Note: the PDK is modified. The flow below ran on IHP SG13G2 with a modified .lib file, in which the cells' delays, pin capacitances and power were randomly rescaled. The results are therefore not those of the original IHP SG13G2. The other PDK files (.lef, .gds, wire RC) are unchanged.

--- config.mk ---
export PLATFORM = ihp-sg13g2
export DESIGN_NAME = rename_free_list
export DESIGN_NICKNAME = d
export VERILOG_FILES = /design/src/rtl/rename_free_list.sv
export SDC_FILE = /design/constraint.sdc
export NUM_CORES = 1
export LEC_CHECK = 0
export BUFFER_PORTS_ARGS = -buffer_cell sg13g2_buf_2
export CAP_MARGIN = 20
export CORE_MARGIN = 22
export CORE_UTILIZATION = 56
export DETAILED_ROUTE_END_ITERATION = 12
export LIB_FILES = /design/modified/sg13g2_stdcell_typ_1p20V_25C.lib
export PLACE_DENSITY_LB_ADDON = 0.15
export SETUP_SLACK_MARGIN = 0.3
export SYNTH_ARGS = -nofsm -noshare
export SYNTH_HDL_FRONTEND = slang
export SYNTH_SLANG_ARGS = --single-unit
export TNS_END_PERCENT = 100
--- constraint.sdc ---
create_clock -name clk -period 1.7 [get_ports clk]
set_input_delay 0.255 -clock clk [delete_from_list [all_inputs] [get_ports clk]]
set_output_delay 0.255 -clock clk [all_outputs]
set_load 0.1 [all_outputs]
--- src/rtl/rename_free_list.sv ---
// Circular free list of physical register numbers for the rename stage.
// Multi-lane pop/push with compacted lanes, no bypass and sticky error flags.
module rename_free_list #(
  parameter int ENTRY_NUM      = 32,
  parameter int RENAME_WIDTH   = 2,
  parameter int PREG_BIT_WIDTH = 6,
  parameter int INIT_BASE      = 32
) (
  input  logic                                         clk,
  input  logic                                         rst,
  input  logic [RENAME_WIDTH-1:0]                      popReq,
  output logic [RENAME_WIDTH-1:0][PREG_BIT_WIDTH-1:0]  popPhyReg,
  input  logic [RENAME_WIDTH-1:0]                      pushReq,
  input  logic [RENAME_WIDTH-1:0][PREG_BIT_WIDTH-1:0]  pushPhyReg,
  output logic [$clog2(ENTRY_NUM):0]                   count,
  output logic                                         allocatable,
  output logic                                         full,
  output logic                                         errOverflow,
  output logic                                         errUnderflow
);

  localparam int PTR_W = $clog2(ENTRY_NUM);
  localparam int CNT_W = PTR_W + 1;
  localparam int EW    = CNT_W + 1;

  logic [PREG_BIT_WIDTH-1:0] entries_q [ENTRY_NUM];
  logic [PREG_BIT_WIDTH-1:0] entries_d [ENTRY_NUM];
  logic [PTR_W-1:0]          head_q, head_d;
  logic [PTR_W-1:0]          tail_q, tail_d;
  logic [CNT_W-1:0]          count_q, count_d;
  logic                      err_ovf_q, err_ovf_d;
  logic                      err_udf_q, err_udf_d;

  logic [CNT_W-1:0]          pop_pre, push_pre;
  logic [CNT_W-1:0]          pops_acc, pushes_acc;
  logic [EW-1:0]             net_cnt;
  logic                      pop_ok, push_ok;

  // Pointer add modulo ENTRY_NUM; n never exceeds RENAME_WIDTH so one subtract suffices.
  function automatic logic [PTR_W-1:0] ptr_add(input logic [PTR_W-1:0] p,
                                               input logic [CNT_W-1:0] n);
    logic [EW-1:0] s;
    s = {2'b00, p} + {1'b0, n};
    if (s >= EW'(ENTRY_NUM)) s = s - EW'(ENTRY_NUM);
    return s[PTR_W-1:0];
  endfunction

  always_comb begin
    pop_pre = '0;
    for (int i = 0; i < RENAME_WIDTH; i++) begin
      popPhyReg[i] = entries_q[ptr_add(head_q, pop_pre)];
      if (popReq[i]) pop_pre = pop_pre + CNT_W'(1);
    end

    pop_ok   = (pop_pre <= count_q);
    pops_acc = pop_ok ? pop_pre : '0;

    push_pre = '0;
    for (int i = 0; i < RENAME_WIDTH; i++)
      if (pushReq[i]) push_pre = push_pre + CNT_W'(1);

    // Push legality is judged after the accepted pops leave, never against new pushes.
    net_cnt    = EW'(count_q) - EW'(pops_acc) + EW'(push_pre);
    push_ok    = (net_cnt <= EW'(ENTRY_NUM));
    pushes_acc = push_ok ? push_pre : '0;

    entries_d = entries_q;
    if (push_ok) begin
      for (int i = 0; i < RENAME_WIDTH; i++) begin
        if (pushReq[i]) entries_d[ptr_add(tail_q, CNT_W'(popcnt_below(pushReq, i)))] = pushPhyReg[i];
      end
    end

    head_d    = ptr_add(head_q, pops_acc);
    tail_d    = ptr_add(tail_q, pushes_acc);
    count_d   = CNT_W'(EW'(count_q) - EW'(pops_acc) + EW'(pushes_acc));
    err_udf_d = err_udf_q | ~pop_ok;
    err_ovf_d = err_ovf_q | ~push_ok;
  end

  function automatic int popcnt_below(input logic [RENAME_WIDTH-1:0] v, input int lane);
    int c;
    c = 0;
    for (int j = 0; j < RENAME_WIDTH; j++)
      if (j < lane && v[j]) c++;
    return c;
  endfunction

  always_ff @(posedge clk) begin
    if (rst) begin
      for (int k = 0; k < ENTRY_NUM; k++) entries_q[k] <= PREG_BIT_WIDTH'(INIT_BASE + k);
      head_q    <= '0;
      tail_q    <= '0;
      count_q   <= CNT_W'(ENTRY_NUM);
      err_ovf_q <= 1'b0;
      err_udf_q <= 1'b0;
    end else begin
      entries_q <= entries_d;
      head_q    <= head_d;
      tail_q    <= tail_d;
      count_q   <= count_d;
      err_ovf_q <= err_ovf_d;
      err_udf_q <= err_udf_d;
    end
  end

  assign count        = count_q;
  assign allocatable  = (count_q >= CNT_W'(RENAME_WIDTH));
  assign full         = (count_q == CNT_W'(ENTRY_NUM));
  assign errOverflow  = err_ovf_q;
  assign errUnderflow = err_udf_q;

endmodule

--- ihp-sg13g2_excerpts/config.mk ---
# Excerpt of ihp-sg13g2/config.mk
# The design's config.mk overrides what is set with ?=.
export DONT_USE_CELLS += \
sg13g2_lgcp_1 \
sg13g2_sighold \
sg13g2_slgcp_1 \
sg13g2_dfrbp_2
export CORE_MARGIN ?= 17.5
export PLACE_DENSITY ?= 0.65
export MIN_ROUTING_LAYER    ?= Metal2
export MAX_ROUTING_LAYER    ?= Metal5
--- ihp-sg13g2_excerpts/tech.lef ---
# Excerpt of ihp-sg13g2/lef/sg13g2_tech.lef
LAYER Metal2
  TYPE ROUTING ;
  DIRECTION VERTICAL ;
  PITCH 0.48 ;
  WIDTH 0.20 ;
END Metal2
LAYER Metal3
  TYPE ROUTING ;
  DIRECTION HORIZONTAL ;
  PITCH 0.42 ;
  WIDTH 0.20 ;
END Metal3
LAYER Metal4
  TYPE ROUTING ;
  DIRECTION VERTICAL ;
  PITCH 0.48 ;
  WIDTH 0.20 ;
END Metal4
LAYER Metal5
  TYPE ROUTING ;
  DIRECTION HORIZONTAL ;
  PITCH 0.42 ;
  WIDTH 0.20 ;
END Metal5
# Excerpt of ihp-sg13g2/lef/sg13g2_stdcell.lef
SITE CoreSite
  CLASS CORE ;
  SIZE 0.48 BY 3.78 ;
END CoreSite
--- ihp-sg13g2_excerpts/setRC.tcl ---
# Excerpt of ihp-sg13g2/setRC.tcl
# kohm/um and pF/um, for estimates until the routed wires are extracted.
set_layer_rc -layer Metal2 -resistance 2.53519E-03 -capacitance 1.69121E-04
set_layer_rc -layer Metal3 -resistance 1.54329E-03 -capacitance 1.82832E-04
set_layer_rc -layer Metal4 -resistance 6.31424E-04 -capacitance 1.66454E-04
set_layer_rc -layer Metal5 -resistance 6.84051E-04 -capacitance 8.57431E-05
set_wire_rc -signal -resistance 2.07259E-03 -capacitance 1.73072E-04
set_wire_rc -clock -resistance 2.48603E-03 -capacitance 1.44812E-04
--- ihp-sg13g2_excerpts/modified/cells.lib ---
/* modified .lib (not the original values) */
/* An excerpt, not the whole library; the values are the modified ones that the flow read. Cells:
   for some kinds of gate, the type with the most instances after synthesis of the first run. Some
   cells of the worst setup path after synthesis of the first run are included. Some of that path's
   arcs have their delay table, with only the index points near the path's slews and loads. Of an
   arc's conditions, only those that set its delay on the path are kept. Further tables are
   examples, with their first few index points only. Other cells, attributes and tables are omitted.
   */
/* /design/modified/sg13g2_stdcell_typ_1p20V_25C.lib (modified) */
library (sg13g2_stdcell_typ_1p20V_25C) {
  delay_model : table_lookup;
  capacitive_load_unit (1,pf);
  leakage_power_unit : "1pW";
  time_unit : "1ns";
  voltage_unit : "1V";
  nom_voltage : 1.2;
  power_lut_template (POWER_7x7ds1) {
    variable_1 : input_transition_time;
    variable_2 : total_output_net_capacitance;
  }
  lu_table_template (TIMING_DELAY_7x7ds1) {
    variable_1 : input_net_transition;
    variable_2 : total_output_net_capacitance;
  }
  power_lut_template (passive_POWER_7x1ds1) {
    variable_1 : input_transition_time;
  }
  cell (sg13g2_a221oi_1) {
    area : 14.5152;
    pin (Y) {
      direction : "output";
      function : "!((A1*A2)+(B1*B2)+C1)";
      timing () {
        related_pin : "A2";
        timing_sense : negative_unate;
        timing_type : combinational;
        when : "(A1 * B1 * !B2 * !C1)";
        cell_rise (TIMING_DELAY_7x7ds1) {
          index_1 ("0.0186, 0.0966");
          index_2 ("0.039, 0.0648, 0.108, 0.18");
          values ( \
            "0.706039, 1.05732, 1.64495, 2.62407", \
            "0.755222, 1.10735, 1.69525, 2.67507" \
          );
        }
      }
    }
    pin (A1) {
      direction : "input";
      capacitance : 0.00240291;
    }
    pin (A2) {
      direction : "input";
      capacitance : 0.002432;
    }
    pin (B1) {
      direction : "input";
      capacitance : 0.00236887;
    }
    pin (B2) {
      direction : "input";
      capacitance : 0.00244668;
    }
    pin (C1) {
      direction : "input";
      capacitance : 0.00231328;
    }
  }
  cell (sg13g2_a22oi_1) {
    area : 10.8486;
    cell_leakage_power : 306.892;
    pin (Y) {
      direction : "output";
      function : "!((A1*A2)+(B1*B2))";
      internal_power () {
        related_pin : "B2";
        rise_power (POWER_7x7ds1) {
          index_1 ("0.0186, 0.0966, 0.174");
          index_2 ("0.001, 0.0234, 0.039");
          values ( \
            "0.00416912, 0.0045628, 0.00454379", \
            "0.00374248, 0.00419849, 0.00429583", \
            "0.00382691, 0.00416722, 0.00415347" \
          );
        }
      }
    }
    pin (A1) {
      direction : "input";
      capacitance : 0.00251392;
    }
    pin (A2) {
      direction : "input";
      capacitance : 0.00250751;
    }
    pin (B1) {
      direction : "input";
      capacitance : 0.00246067;
    }
    pin (B2) {
      direction : "input";
      capacitance : 0.00244247;
    }
  }
  cell (sg13g2_and2_1) {
    area : 9.072;
    cell_leakage_power : 294.485;
    pin (X) {
      direction : "output";
      function : "(A*B)";
    }
    pin (A) {
      direction : "input";
      capacitance : 0.00177979;
    }
    pin (B) {
      direction : "input";
      capacitance : 0.00177528;
    }
  }
  cell (sg13g2_and3_2) {
    area : 12.7008;
    pin (X) {
      direction : "output";
      function : "(A*B*C)";
      timing () {
        related_pin : "A";
        timing_sense : positive_unate;
        timing_type : combinational;
        cell_rise (TIMING_DELAY_7x7ds1) {
          index_1 ("0.0186, 0.0966");
          index_2 ("0.001, 0.0468");
          values ( \
            "0.107577, 0.192613", \
            "0.140819, 0.226496" \
          );
        }
      }
    }
    pin (A) {
      direction : "input";
      capacitance : 0.00178812;
    }
    pin (B) {
      direction : "input";
      capacitance : 0.00176677;
    }
    pin (C) {
      direction : "input";
      capacitance : 0.00176949;
    }
  }
  cell (sg13g2_buf_1) {
    area : 7.2576;
    cell_leakage_power : 131.277;
    pin (X) {
      direction : "output";
      function : "A";
      timing () {
        related_pin : "A";
        timing_sense : positive_unate;
        timing_type : combinational;
        cell_rise (TIMING_DELAY_7x7ds1) {
          index_1 ("0.0186, 0.0966, 0.174");
          index_2 ("0.001, 0.0234, 0.039, 0.0648");
          values ( \
            "0.0412517, 0.0957114, 0.13188, 0.19158", \
            "0.0688687, 0.123859, 0.160086, 0.219693", \
            "0.086144, 0.141747, 0.177905, 0.237612" \
          );
        }
      }
    }
    pin (A) {
      direction : "input";
      capacitance : 0.00162964;
    }
  }
  cell (sg13g2_dfrbpq_1) {
    area : 48.9888;
    cell_leakage_power : 1107.82;
    pin (Q) {
      direction : "output";
      function : "IQ";
      timing () {
        related_pin : "CLK";
        timing_sense : non_unate;
        timing_type : rising_edge;
        cell_rise (TIMING_DELAY_7x7ds1) {
          index_1 ("0.0186, 0.0966");
          index_2 ("0.001, 0.0234");
          values ( \
            "0.128176, 0.181676", \
            "0.158984, 0.212956" \
          );
        }
      }
    }
    pin (CLK) {
      direction : "input";
      capacitance : 0.00285277;
      internal_power () {
        rise_power (passive_POWER_7x1ds1) {
          index_1 ("0.0186, 0.0966, 0.174");
          values ( \
            "0.0148027, 0.0142851, 0.0143204" \
          );
        }
      }
    }
    pin (D) {
      direction : "input";
      capacitance : 0.00146221;
    }
    pin (RESET_B) {
      direction : "input";
      capacitance : 0.00523926;
    }
    ff (IQ,IQN) {
      clear : "RESET_B'";
      clocked_on : "CLK";
      next_state : "D";
    }
  }
  cell (sg13g2_inv_1) {
    area : 5.4432;
    cell_leakage_power : 137.347;
    pin (Y) {
      direction : "output";
      function : "!(A)";
      timing () {
        related_pin : "A";
        timing_sense : negative_unate;
        timing_type : combinational;
        cell_rise (TIMING_DELAY_7x7ds1) {
          index_1 ("0.0186, 0.0966, 0.174");
          index_2 ("0.001, 0.0234");
          values ( \
            "0.0240607, 0.0993294", \
            "0.0466051, 0.149033", \
            "0.0578674, 0.188405" \
          );
        }
      }
    }
    pin (A) {
      direction : "input";
      capacitance : 0.00226529;
    }
  }
  cell (sg13g2_mux4_1) {
    area : 38.1024;
    cell_leakage_power : 883.452;
    pin (X) {
      direction : "output";
      function : "(A0*(!S0*!S1))+(A1*(S0*!S1))+(A2*(!S0*S1))+(A3*(S0*S1))";
      timing () {
        related_pin : "S0";
        timing_sense : positive_unate;
        timing_type : combinational;
        when : "(!A2 * A3 * S1)";
        cell_rise (TIMING_DELAY_7x7ds1) {
          index_1 ("0.0966, 0.174, 0.3294");
          index_2 ("0.001, 0.0234");
          values ( \
            "0.210963, 0.318594", \
            "0.24946, 0.359212", \
            "0.307128, 0.422157" \
          );
        }
      }
      internal_power () {
        related_pin : "S1";
        rise_power (POWER_7x7ds1) {
          index_1 ("0.0186, 0.0966, 0.174");
          index_2 ("0.001, 0.0234");
          values ( \
            "0.0103367, 0.0107526", \
            "0.0107445, 0.0112483", \
            "0.0111225, 0.0115035" \
          );
        }
      }
    }
    pin (A0) {
      direction : "input";
      capacitance : 0.00253198;
    }
    pin (A1) {
      direction : "input";
      capacitance : 0.00251136;
    }
    pin (A2) {
      direction : "input";
      capacitance : 0.00253076;
    }
    pin (A3) {
      direction : "input";
      capacitance : 0.00258696;
    }
    pin (S0) {
      direction : "input";
      capacitance : 0.00750639;
    }
    pin (S1) {
      direction : "input";
      capacitance : 0.00456643;
    }
  }
  cell (sg13g2_nand2_1) {
    area : 7.2576;
    cell_leakage_power : 169.803;
    pin (Y) {
      direction : "output";
      function : "!(A*B)";
      timing () {
        related_pin : "A";
        timing_sense : negative_unate;
        timing_type : combinational;
        cell_rise (TIMING_DELAY_7x7ds1) {
          index_1 ("0.0186, 0.0966");
          index_2 ("0.001, 0.0234");
          values ( \
            "0.0209006, 0.0799115", \
            "0.0402092, 0.119152" \
          );
        }
      }
    }
    pin (A) {
      direction : "input";
      capacitance : 0.00282821;
    }
    pin (B) {
      direction : "input";
      capacitance : 0.00291856;
    }
  }
  cell (sg13g2_nor2_1) {
    area : 7.2576;
    cell_leakage_power : 157.555;
    pin (Y) {
      direction : "output";
      function : "!(A+B)";
      timing () {
        related_pin : "A";
        timing_sense : negative_unate;
        timing_type : combinational;
        cell_rise (TIMING_DELAY_7x7ds1) {
          index_1 ("0.0186, 0.0966");
          index_2 ("0.001, 0.0234");
          values ( \
            "0.0339778, 0.140063", \
            "0.0531446, 0.165272" \
          );
        }
      }
    }
    pin (A) {
      direction : "input";
      capacitance : 0.00316231;
    }
    pin (B) {
      direction : "input";
      capacitance : 0.00303582;
    }
  }
  cell (sg13g2_o21ai_1) {
    area : 9.072;
    cell_leakage_power : 211.489;
    pin (Y) {
      direction : "output";
      function : "!((A1+A2)*B1)";
      timing () {
        related_pin : "A2";
        timing_sense : negative_unate;
        timing_type : combinational;
        cell_fall (TIMING_DELAY_7x7ds1) {
          index_1 ("0.0186, 0.0966");
          index_2 ("0.001, 0.0234");
          values ( \
            "0.0487598, 0.165755", \
            "0.0775813, 0.209239" \
          );
        }
      }
    }
    pin (A1) {
      direction : "input";
      capacitance : 0.00273096;
    }
    pin (A2) {
      direction : "input";
      capacitance : 0.00270589;
    }
    pin (B1) {
      direction : "input";
      capacitance : 0.0025998;
    }
  }
  cell (sg13g2_or2_1) {
    area : 9.072;
    cell_leakage_power : 159.704;
    pin (X) {
      direction : "output";
      function : "(A+B)";
      timing () {
        related_pin : "A";
        timing_sense : positive_unate;
        timing_type : combinational;
        cell_rise (TIMING_DELAY_7x7ds1) {
          index_1 ("0.0186, 0.0966, 0.174");
          index_2 ("0.001, 0.0234, 0.039");
          values ( \
            "0.0535484, 0.116224, 0.157485", \
            "0.0888539, 0.152027, 0.193338", \
            "0.111622, 0.175621, 0.216894" \
          );
        }
      }
    }
    pin (A) {
      direction : "input";
      capacitance : 0.00229594;
    }
    pin (B) {
      direction : "input";
      capacitance : 0.00213632;
    }
  }
  cell (sg13g2_tiehi) {
    area : 7.2576;
    cell_leakage_power : 116.713;
    pin (L_HI) {
      direction : "output";
      function : "1";
    }
  }
  cell (sg13g2_xnor2_1) {
    area : 14.5152;
    cell_leakage_power : 294.098;
    pin (Y) {
      direction : "output";
      function : "!(A^B)";
      timing () {
        related_pin : "B";
        timing_sense : positive_unate;
        timing_type : combinational;
        when : "A";
        cell_rise (TIMING_DELAY_7x7ds1) {
          index_1 ("0.0186, 0.0966, 0.174");
          index_2 ("0.001, 0.0234");
          values ( \
            "0.0680719, 0.134896", \
            "0.100331, 0.168662", \
            "0.121679, 0.190904" \
          );
        }
      }
    }
    pin (A) {
      direction : "input";
      capacitance : 0.00556557;
    }
    pin (B) {
      direction : "input";
      capacitance : 0.00503743;
    }
  }
}
Results with the modified .lib:
### After elaboration in Yosys (flattened, before gate mapping)

Cells that the tools add are included.

| storage, ports and cells | value |
|---|---|
| input port bits | 18 |
| register bits after elaboration | 210 |
| output and inout port bits | 22 |
| word-level logic and storage cells | 112 |

| operators by class | value |
|---|---|
| mux-type cells | 34 |
| equality and inequality tests | 1 |
| add/subtract/negate cells | 15 |
| magnitude comparators | 15 |
| reduce and logical (&&, ||, !) cells | 2 |
| bitwise operators | 8 |

Operators by type and width:

| operator | number |
|---|---|
| 192-bit 2-to-1 mux | 3 |
| 192-bit bitwise mux | 2 |
| 6-bit 2-to-1 mux | 12 |
| 6-bit binary-select mux with 5-bit select | 2 |
| 6-bit demux with 5-bit select | 2 |
| 5-bit 2-to-1 mux | 10 |
| 6-bit >= comparator (second input constant) | 5 |
| 5-bit by 1-bit subtractor with 5-bit output (second input constant) | 6 |
| 5-bit NOT with 6-bit output | 4 |
| 5-bit by 6-bit adder with 7-bit output | 3 |
| 7-bit by 6-bit >= comparator with 1-bit output (second input constant) | 3 |
| 6-bit by 1-bit adder with 6-bit output (second input constant) | 2 |
| 5-bit by 6-bit >= comparator with 1-bit output (second input constant) | 2 |
| 6-bit by 1-bit less-than comparator with 1-bit output (second input constant) | 2 |
| 7-bit by 6-bit adder with 7-bit output | 1 |
| 7-bit by 6-bit less-or-equal comparator with 1-bit output (second input constant) | 1 |
| 6-bit by 6-bit subtractor with 7-bit output | 1 |
| 5-bit by 1-bit adder with 6-bit output | 1 |
| 6-bit adder | 1 |
| 6-bit == test (second input constant) | 1 |
| 6-bit by 2-bit >= comparator with 1-bit output (second input constant) | 1 |
| 6-bit less-or-equal comparator | 1 |
| 1-bit 2-to-1 mux | 3 |
| 1-bit logical AND | 2 |
| 2 further kinds | 4 |

### Depth between registers and ports, before layout

Gate-level depths: netlist of the first run.

| logic depth | value |
|---|---|
| word-level depth | 21 |
| mapped depth | 14 |
| depth with buffers taken out | 7 |

### Least setup slack after synthesis of the first run

Ideal clock, no wire load.

| timing path | value |
|---|---|
| path type | input port to output port |
| from | in popReq[0] |
| to | out popPhyReg[10] (netlist bit) |
| data required time | 1.445 ns |
| arrival | 2.845 ns |
| setup slack | -1.400 ns |
| stages on the path | 10 |
| buffers on the path | 5 |
| path through | buf_1 buf_4 and3_2 buf_2 xnor2_1 buf_2 buf_1 mux4_1 o21ai_1 a221oi_1 |

RTL lines:

| element | line | RTL |
|---|---|---|
| start: declaration | 11 | `input logic [RENAME_WIDTH-1:0] popReq,` |
| end: declaration | 12 | `output logic [RENAME_WIDTH-1:0][PREG_BIT_WIDTH-1:0] popPhyReg,` |

### Use of the excerpt's cells after synthesis of the first run

Cells by type:

| library cell | number | total area (sq um) |
|---|---|---|
| dfrbpq_1 | 210 | 10287.6 |
| a22oi_1 | 204 | 2213.1 |
| o21ai_1 | 180 | 1633.0 |
| buf_1 | 162 | 1175.7 |
| nor2_1 | 116 | 841.9 |
| mux4_1 | 83 | 3162.5 |
| nand2_1 | 73 | 529.8 |
| or2_1 | 26 | 235.9 |
| a221oi_1 | 18 | 261.3 |
| xnor2_1 | 13 | 188.7 |
| and2_1 | 10 | 90.7 |
| inv_1 | 9 | 49.0 |
| and3_2 | 1 | 12.7 |
| tiehi | 1 | 7.3 |
| other types (21) | 567 | 7058.0 |
| total | 1673 | 27747.2 |

### Cell delays on the worst setup path before layout of the first run

Ideal clock, no wire load.

| start of the path | value |
|---|---|
| path type | input port to output port |
| input arrival | 0.2550 ns |

Arc by arc:

| library cell | arc | edge in and out | slew at the input (ns) | output load (pF) | arc delay (ns) |
|---|---|---|---|---|---|
| buf_1 | A -> X | rise -> rise | 0.0000 | 0.0081 | 0.0518 |
| buf_4 | A -> X | rise -> rise | 0.0352 | 0.0338 | 0.0885 |
| and3_2 | A -> X | rise -> rise | 0.0422 | 0.0019 | 0.1193 |
| buf_2 | A -> X | rise -> rise | 0.0311 | 0.0239 | 0.0808 |
| xnor2_1 | B -> Y | rise -> rise | 0.0497 | 0.0019 | 0.0837 |
| buf_2 | A -> X | rise -> rise | 0.0516 | 0.0264 | 0.0921 |
| buf_1 | A -> X | rise -> rise | 0.0540 | 0.0556 | 0.1830 |
| mux4_1 | S0 -> X | rise -> rise | 0.1938 | 0.0029 | 0.2660 |
| o21ai_1 | A2 -> Y | rise -> fall | 0.0503 | 0.0024 | 0.0681 |
| a221oi_1 | A2 -> Y | fall -> rise | 0.0497 | 0.1000 | 1.5562 |

| end of the path | value |
|---|---|
| arrival | 2.8445 ns |
| data required time | 1.4450 ns |
| setup slack | -1.3995 ns |

Results with the modified .lib:
==> results.sh, run 1 <==
export IMPL_status="complete, but fails checks"
export IMPL_failed_checks="setup timing"
export IMPL_die_y_um=267
export IMPL_seq_area_frac_synth_pct=37.1
export IMPL_path_cells="buf_8 -> and3_2 -> buf_8 -> nand3_1 -> xor2_1 -> buf_2 -> buf_2 -> buf_8 -> buf_8 -> mux4_1 -> nand2b_1 -> o21ai_1 -> a221oi_1 -> buf_4"
export IMPL_taps=0
export IMPL_start_util_pct=57.0
export IMPL_viasPerCell=6.90
export IMPL_fin_nets=2345
export IMPL_instances_no_fill=2327
export IMPL_rsz0062_at_grt="true"
export IMPL_fanout_violations=0
export IMPL_path_delay_family="buffers and inverters"
export IMPL_power_density_mw_per_mm2=869
export IMPL_htreeDepth=2
export IMPL_dp_hpwl_mm=59.7
export IMPL_synthesis_area_sq_mm=0.0278
export IMPL_antenna_left=0
export IMPL_wl_mm=79.2
export IMPL_cpMostUsedCell="buf_8"
export IMPL_drtIter0Drc=1582
export IMPL_dpl_cell_count=2205
export IMPL_synth_cells=1673
export IMPL_core_region_area_sq_mm=0.0487
export IMPL_cts_tree="done"
export IMPL_dieArea_sq_mm=0.0711
export IMPL_placement_io_buffers=39
export IMPL_slew_headroom_pct=87.4
export IMPL_drc=0
export IMPL_critPathMaxFanout=4
export IMPL_path_buf_inv=7
export IMPL_final_util_pct=75.3
export IMPL_grt_max_degree=9
export IMPL_antenna_found_initial=0
export IMPL_root_buffer="buf_8"
export IMPL_fmax_mhz=432
export IMPL_critPathSlowestCell="a221oi_1"
export IMPL_grt_pass1_vias=15300
export IMPL_crit_arrival_ns=2.06
export IMPL_cts_made_buffers=32
export IMPL_dp_slack_ns=-0.515
export IMPL_end_kind="output port"
export IMPL_cts_sinks=210
export IMPL_postPlaceCellArea_sq_mm=0.0314
export IMPL_worst_pin_slew_ns=0.316
export IMPL_path_clk_slew_ns=0.02
export IMPL_gp_congestion=0.622
export IMPL_drive_gt1_share_pct=19.4
export IMPL_syn2layout_area_growth_pct=32.2
export IMPL_grt_pass1_wl_mm=115
export IMPL_synth_distinct_cells=35
export IMPL_drv_slew=0
export IMPL_io_pins=40
export IMPL_insertion_delay_ns=0.23
export IMPL_holdWs_ns=0.243
export IMPL_drtPass1Iterations=5
export IMPL_start_kind="register"
export IMPL_fin_skew_ns=0.00692
export IMPL_vias=16000
export IMPL_avgRoutedWirePerCell_um=34.1
export IMPL_ir_drop_mv=16.5
export IMPL_hold_path_class="reg -> reg"
export IMPL_fin_area_sq_mm=0.0367
export IMPL_rrSetupSlack_ns=-0.18
export IMPL_avgSynthCellArea_sq_um=16.6
export IMPL_cts_buffer_depth=3
export IMPL_finalHoldViolCount=0
export IMPL_fin_crit_ns=2.31
export IMPL_worstSetupPathType="reg -> out"
export IMPL_grt_usage_pct=13.9
export IMPL_setup_slack_ns=-0.615
export IMPL_leakagePower_nw=1940
export IMPL_gr_total_overflow=0
export IMPL_worst_path_largest_cell_delay_ns=0.33
export IMPL_fin_crit_sh_pct=136
export IMPL_setup_violations=209
export IMPL_rows=58
export IMPL_ys_warn_count=1
export IMPL_diodes=0
export IMPL_die_x_um=267
export IMPL_cap_violations=0
export IMPL_crit_required_ns=1.44
export IMPL_ys_ff_latch=210
-- cells in the final DEF (no fill, tap or decap), types with 13 or more instances in the layout --
| master | n |
|---|---|
| a21o_1 | 172 |
| buf_4 | 14 |
| o21ai_1 | 180 |
| a221oi_1 | 18 |
| a21oi_1 | 29 |
| a22oi_1 | 204 |
| a21oi_2 | 13 |
| nor2b_1 | 72 |
| dfrbpq_1 | 202 |
| nand2b_1 | 27 |
| buf_16 | 83 |
| mux4_1 | 83 |
| nor3_2 | 57 |
| or2_1 | 26 |
| buf_8 | 64 |
| nor2_1 | 115 |
| mux2_1 | 22 |
| buf_2 | 186 |
| nand3_1 | 37 |
| buf_1 | 341 |
| tiehi | 210 |
| nand2_1 | 62 |
| xnor2_1 | 13 |
-- stage by stage --
step / setup TNS (ns) / total power (W)
floorplan: -22.77 / 0.0184
global route: -43.48 / 0.0325
CTS: -13.79 / 0.0302
finish: -25.64 / 0.0319
detailed placement: -78.57 / 0.0176
global placement: -62.44 / 0.0175
-- metal layers --
layer / up-vias / part of all wire, % / routed length (um) / track usage, %
Metal1: 7521 / - / - / -
Metal2: 7455 / 45 / 36000 / 33.0
Metal3: 1039 / 45 / 35500 / 22.5
Metal4: 33 / 9.4 / 7450 / 1.22
Metal5: - / 0.37 / 293 / 0.129
-- worst register-to-register path, stage delays in order, from the launching register on --
cell	delay (ns)
dfrbpq_2	0.15
nand2b_1	0.05
a21o_1	0.19
a221oi_1	0.24
a21oi_2	0.19
buf_1	0.08
buf_1	0.05
buf_2	0.06
buf_8	0.06
a21oi_2	0.13
buf_8	0.12
buf_8	0.06
buf_8	0.05
o21ai_1	0.07
buf_2	0.10
a21o_1	0.18
-- registers in the layout (all words and copies together), names as in the netlist --
signal	cells
count	6
entries_q	192
errOverflow	1
errUnderflow	1
head_q	5
tail_q	5
-- final timing paths --
path	startpoint	to	cells after the start
hold reg to reg	errUnderflow$_SDFF_PP0_	errUnderflow$_SDFF_PP0_	2
hold / removal	errUnderflow$_SDFF_PP0_	errUnderflow$_SDFF_PP0_	2
setup / recovery	head_q[0]$_SDFF_PP0_	popPhyReg[7]	14
setup reg to reg	count[0]$_SDFF_PP0_	entries_q[156]$_SDFFE_PP1P_	15
-- timing repair --
action                                  CTS  global route
cloned                                    0             0
hold buffers                              0             0
pin swaps                               132            46
gates resized for setup                 270            83
endpoints found under the setup margin  214           215
setup buffers                            65            23
-- synth_stat cells, drive strengths merged --
| cell type | instances | area (sq um) |
|---|---|---|
| xnor2 | 13 | 189 |
| a22oi | 204 | 2210 |
| tiehi | 1 | 7.26 |
| and3 | 2 | 25.4 |
| nor3 | 64 | 660 |
| a221oi | 18 | 261 |
| xor2 | 8 | 116 |
| or3 | 11 | 140 |
| nand2b | 27 | 245 |
| nand3 | 37 | 336 |
| nand2 | 73 | 530 |
| mux2 | 30 | 544 |
| nand4 | 11 | 120 |
| mux4 | 83 | 3160 |
| nor4 | 1 | 10.9 |
| nor2 | 119 | 875 |
| a21o | 172 | 2180 |
| or4 | 2 | 29.0 |
| inv | 9 | 49.0 |
| o21ai | 180 | 1630 |
| or2 | 26 | 236 |
| nand3b | 4 | 50.8 |
| and2 | 10 | 90.7 |
| dfrbpq | 210 | 10300 |
| a21oi | 42 | 397 |
| buf | 244 | 2700 |
| nor2b | 72 | 653 |
-- layout make-up --
type / count / area, sq um
Inverter: 9 / 49.0
Sequential cell: 210 / 10300
Clock buffer: 33 / 1390
Multi-Input combinational cell: 1209 / 15200
Timing Repair Buffer: 655 / 8250
Tie cell: 210 / 1520
Fill cell: 2048 / 12000
Clock inverter: 1 / 18.1
-- cells by family (layout without fill, tap and decap cells) --
family / count (synthesis) / after routing / share of synthesized area, %
AO/OA/AOI/OAI: 616 / 616 / 24.1
XOR/XNOR: 21 / 21 / 1.10
buffers and inverters: 253 / 698 / 9.91
flip-flops: 210 / 210 / 37.1
multiplexers: 113 / 113 / 13.4
other: 1 / 210 / 0.0262
AND/OR/NAND/NOR: 459 / 459 / 14.4
-- report_power, final --
part	total, W	switching, W	internal [W]
clock network	0.00535	0.00139	0.00395
registers	0.00909	0.000158	0.00893
logic	0.0175	0.00522	0.0122
No activity file was read; power rests on OpenSTA's default activity.
==> inputs of run 2 (changes only) <==
--- a/config.mk
+++ b/config.mk
@@ -12,7 +12,8 @@
 export DETAILED_ROUTE_END_ITERATION = 12
 export LIB_FILES = /design/modified/sg13g2_stdcell_typ_1p20V_25C.lib
 export PLACE_DENSITY_LB_ADDON = 0.15
-export SETUP_SLACK_MARGIN = 0.3
+export REMOVE_ABC_BUFFERS = 1
+export SETUP_SLACK_MARGIN = 0.2
 export SYNTH_ARGS = -nofsm -noshare
 export SYNTH_HDL_FRONTEND = slang
 export SYNTH_SLANG_ARGS = --single-unit
Results with the modified .lib:
==> run 2 against run 1 <==
Net effect:
- the flow still finishes with violations (setup timing)
- clock skew up 0.00093 ns
- cell count down 0.52%
- non-clock buffer count down 12
- global-route usage up 0.074 points
- critical path depth down 2
- die area unchanged
- critical endpoint is now popPhyReg[8]
- largest cell class unchanged
==> results.sh, run 2 (synthesis results as in run 1) <==
export IMPL_largest_reg_flops=192
export IMPL_worstSetupPathType="reg -> out"
export IMPL_core_region_area_sq_mm=0.0487
export IMPL_insertion_delay_ns=0.23
export IMPL_rows=58
export IMPL_critPathLaunch="head_q[0]$_SDFF_PP0_"
export IMPL_worst_pin_slew_ns=0.282
export IMPL_grt_pass1_wl_mm=115
export IMPL_grt_max_degree=9
export IMPL_instances_no_fill=2315
export IMPL_grt_pass1_vias=15300
export IMPL_die_y_um=267
export IMPL_fmax_mhz=443
export IMPL_failed_checks="setup timing"
export IMPL_setup_violations=210
export IMPL_io_pins=40
export IMPL_power_total_w=0.0316
export IMPL_viasPerCell=6.93
export IMPL_final_common_cell="buf_1"
export IMPL_ir_drop_mv=19.6
export IMPL_fin_crit_ns=2.26
export IMPL_placement_io_buffers=39
export IMPL_leakagePower_nw=2000
export IMPL_hold_buffers=0
export IMPL_top_register="entries_q"
export IMPL_diodes=0
export IMPL_power_density_mw_per_mm2=873
export IMPL_cts_tree="done"
export IMPL_root_buffer="buf_8"
export IMPL_start_kind="register"
export IMPL_status="complete, but fails checks"
export IMPL_r2r_end="entries_q[169]$_SDFFE_PP1P_"
export IMPL_dpl_cell_count=2179
export IMPL_wl_mm=79.9
export IMPL_min_from="errUnderflow$_SDFF_PP0_"
export IMPL_fin_skew_ns=0.00785
export IMPL_syn2layout_area_growth_pct=30.4
export IMPL_final_cell_mix="buf_1 (367), tiehi (210), dfrbpq_1 (207)"
export IMPL_cts_made_buffers=32
export IMPL_antenna_found_initial=0
export IMPL_grt_usage_pct=14.0
export IMPL_hold_end="errUnderflow$_SDFF_PP0_"
export IMPL_dp_slack_ns=-0.558
export IMPL_setup_tns_ns=-24.29
export IMPL_htreeDepth=2
export IMPL_path_cells="buf_1 -> buf_1 -> xor2_1 -> buf_2 -> nor2_1 -> a221oi_1 -> a21oi_1 -> a22oi_1 -> buf_2 -> nor2_2 -> a221oi_1 -> buf_4"
export IMPL_drtIter0Drc=1552
export IMPL_drtPass1Iterations=5
export IMPL_critPathMaxFanout=4
export IMPL_crit_required_ns=1.44
export IMPL_vias=16100
export IMPL_r2r_start="count[0]$_SDFF_PP0_"
export IMPL_hold_path_class="reg -> reg"
export IMPL_slew_headroom_pct=88.8
export IMPL_dieArea_sq_mm=0.0711
export IMPL_ff2ff_path_depth=16
export IMPL_rsz0062_at_grt="true"
export IMPL_finalHoldViolCount=0
export IMPL_fin_crit_sh_pct=133
export IMPL_gr_total_overflow=0
export IMPL_hold_path_cell_count=2
export IMPL_setup_slack_ns=-0.557
export IMPL_antenna_left=0
export IMPL_critPathSlowestCell="a221oi_1"
export IMPL_taps=0
export IMPL_gp_congestion=0.560
export IMPL_rrSetupSlack_ns=-0.18
export IMPL_end_kind="output port"
export IMPL_crit_arrival_ns=2.00
export IMPL_die_x_um=267
export IMPL_drv_slew=0
export IMPL_fin_nets=2333
export IMPL_fanout_violations=0
export IMPL_cts_buffer_depth=3
export IMPL_start_util_pct=57.0
export IMPL_avgRoutedWirePerCell_um=34.5
export IMPL_cts_sinks=210
export IMPL_dp_hpwl_mm=59.7
export IMPL_path_clk_slew_ns=0.02
export IMPL_drc=0
export IMPL_drive_gt1_share_pct=16.3
export IMPL_cap_violations=0
export IMPL_worst_path_largest_cell_delay_ns=0.27
[run 2: final cells by class]
cell class | instances | area [sq um]
Clock inverter | 1 | 18.1
Tie cell | 210 | 1520
Timing Repair Buffer | 643 | 7970
Clock buffer | 33 | 1390
Multi-Input combinational cell | 1209 | 14900
Fill cell | 2067 | 12500
Sequential cell | 210 | 10300
Inverter | 9 | 50.8
[run 2: metrics by stage]
| step | cell area, sq um | utilization [%] | hold slack (ns) |
|---|---|---|---|
| 2_1_floorplan | 26600 | - | 0.238 |
| 3_3_place_gp | 30800 | 63.2 | 0.238 |
| 4_1_cts | 35200 | 72.2 | 0.248 |
| 3_5_place_dp | 30800 | 63.3 | 0.243 |
| 6_report | 36200 | 74.3 | 0.244 |
| 5_1_grt | 36200 | 74.3 | 0.255 |
[run 2: timing repair]
action	4_1_cts	5_1_grt
resized for setup	276	83
hold endpoints to repair	0	0
setup buffers	63	39
endpoints found under the setup margin	214	216
pin swaps	209	54
[run 2: layer usage]
layer,vias up,GRT usage [%],wire (um)
Metal1,7495,-,-
Metal3,1063,23.4,36700
Metal2,7465,32.6,35600
Metal5,-,0.0766,203
Metal4,27,0.941,7330
[run 2: power breakdown]
group | switching (W) | total (W) | internal [W]
Clock | 0.00143 | 0.00538 | 0.00395
Combinational | 0.00516 | 0.0171 | 0.0120
Sequential | 0.000143 | 0.00906 | 0.00892
Total | 0.00673 | 0.0316 | 0.0249
[run 2: worst max-delay path by stage]
stage                                              to  slack, ns  cells after the start
after detailed placement  entries_q[126]$_SDFFE_PP0P_      -0.56                     12
final                                    popPhyReg[8]      -0.56                     12
after floorplan                         popPhyReg[10]      -3.41                      6
after global placement    entries_q[143]$_SDFFE_PP1P_      -0.46                     11
after CTS                                popPhyReg[6]      -0.38                     13
after global routing                     popPhyReg[8]      -0.64                     12
[run 2: worst max-delay path: cells and delay by family (launching register included)]
family / cells / cell delay (ns)
buffers and inverters: 5 / 0.52
AOI/OAI and AO/OA: 4 / 0.88
and+or+nand+nor: 2 / 0.06
xor gates and xnor gates: 1 / 0.14
DFF: 1 / 0.16
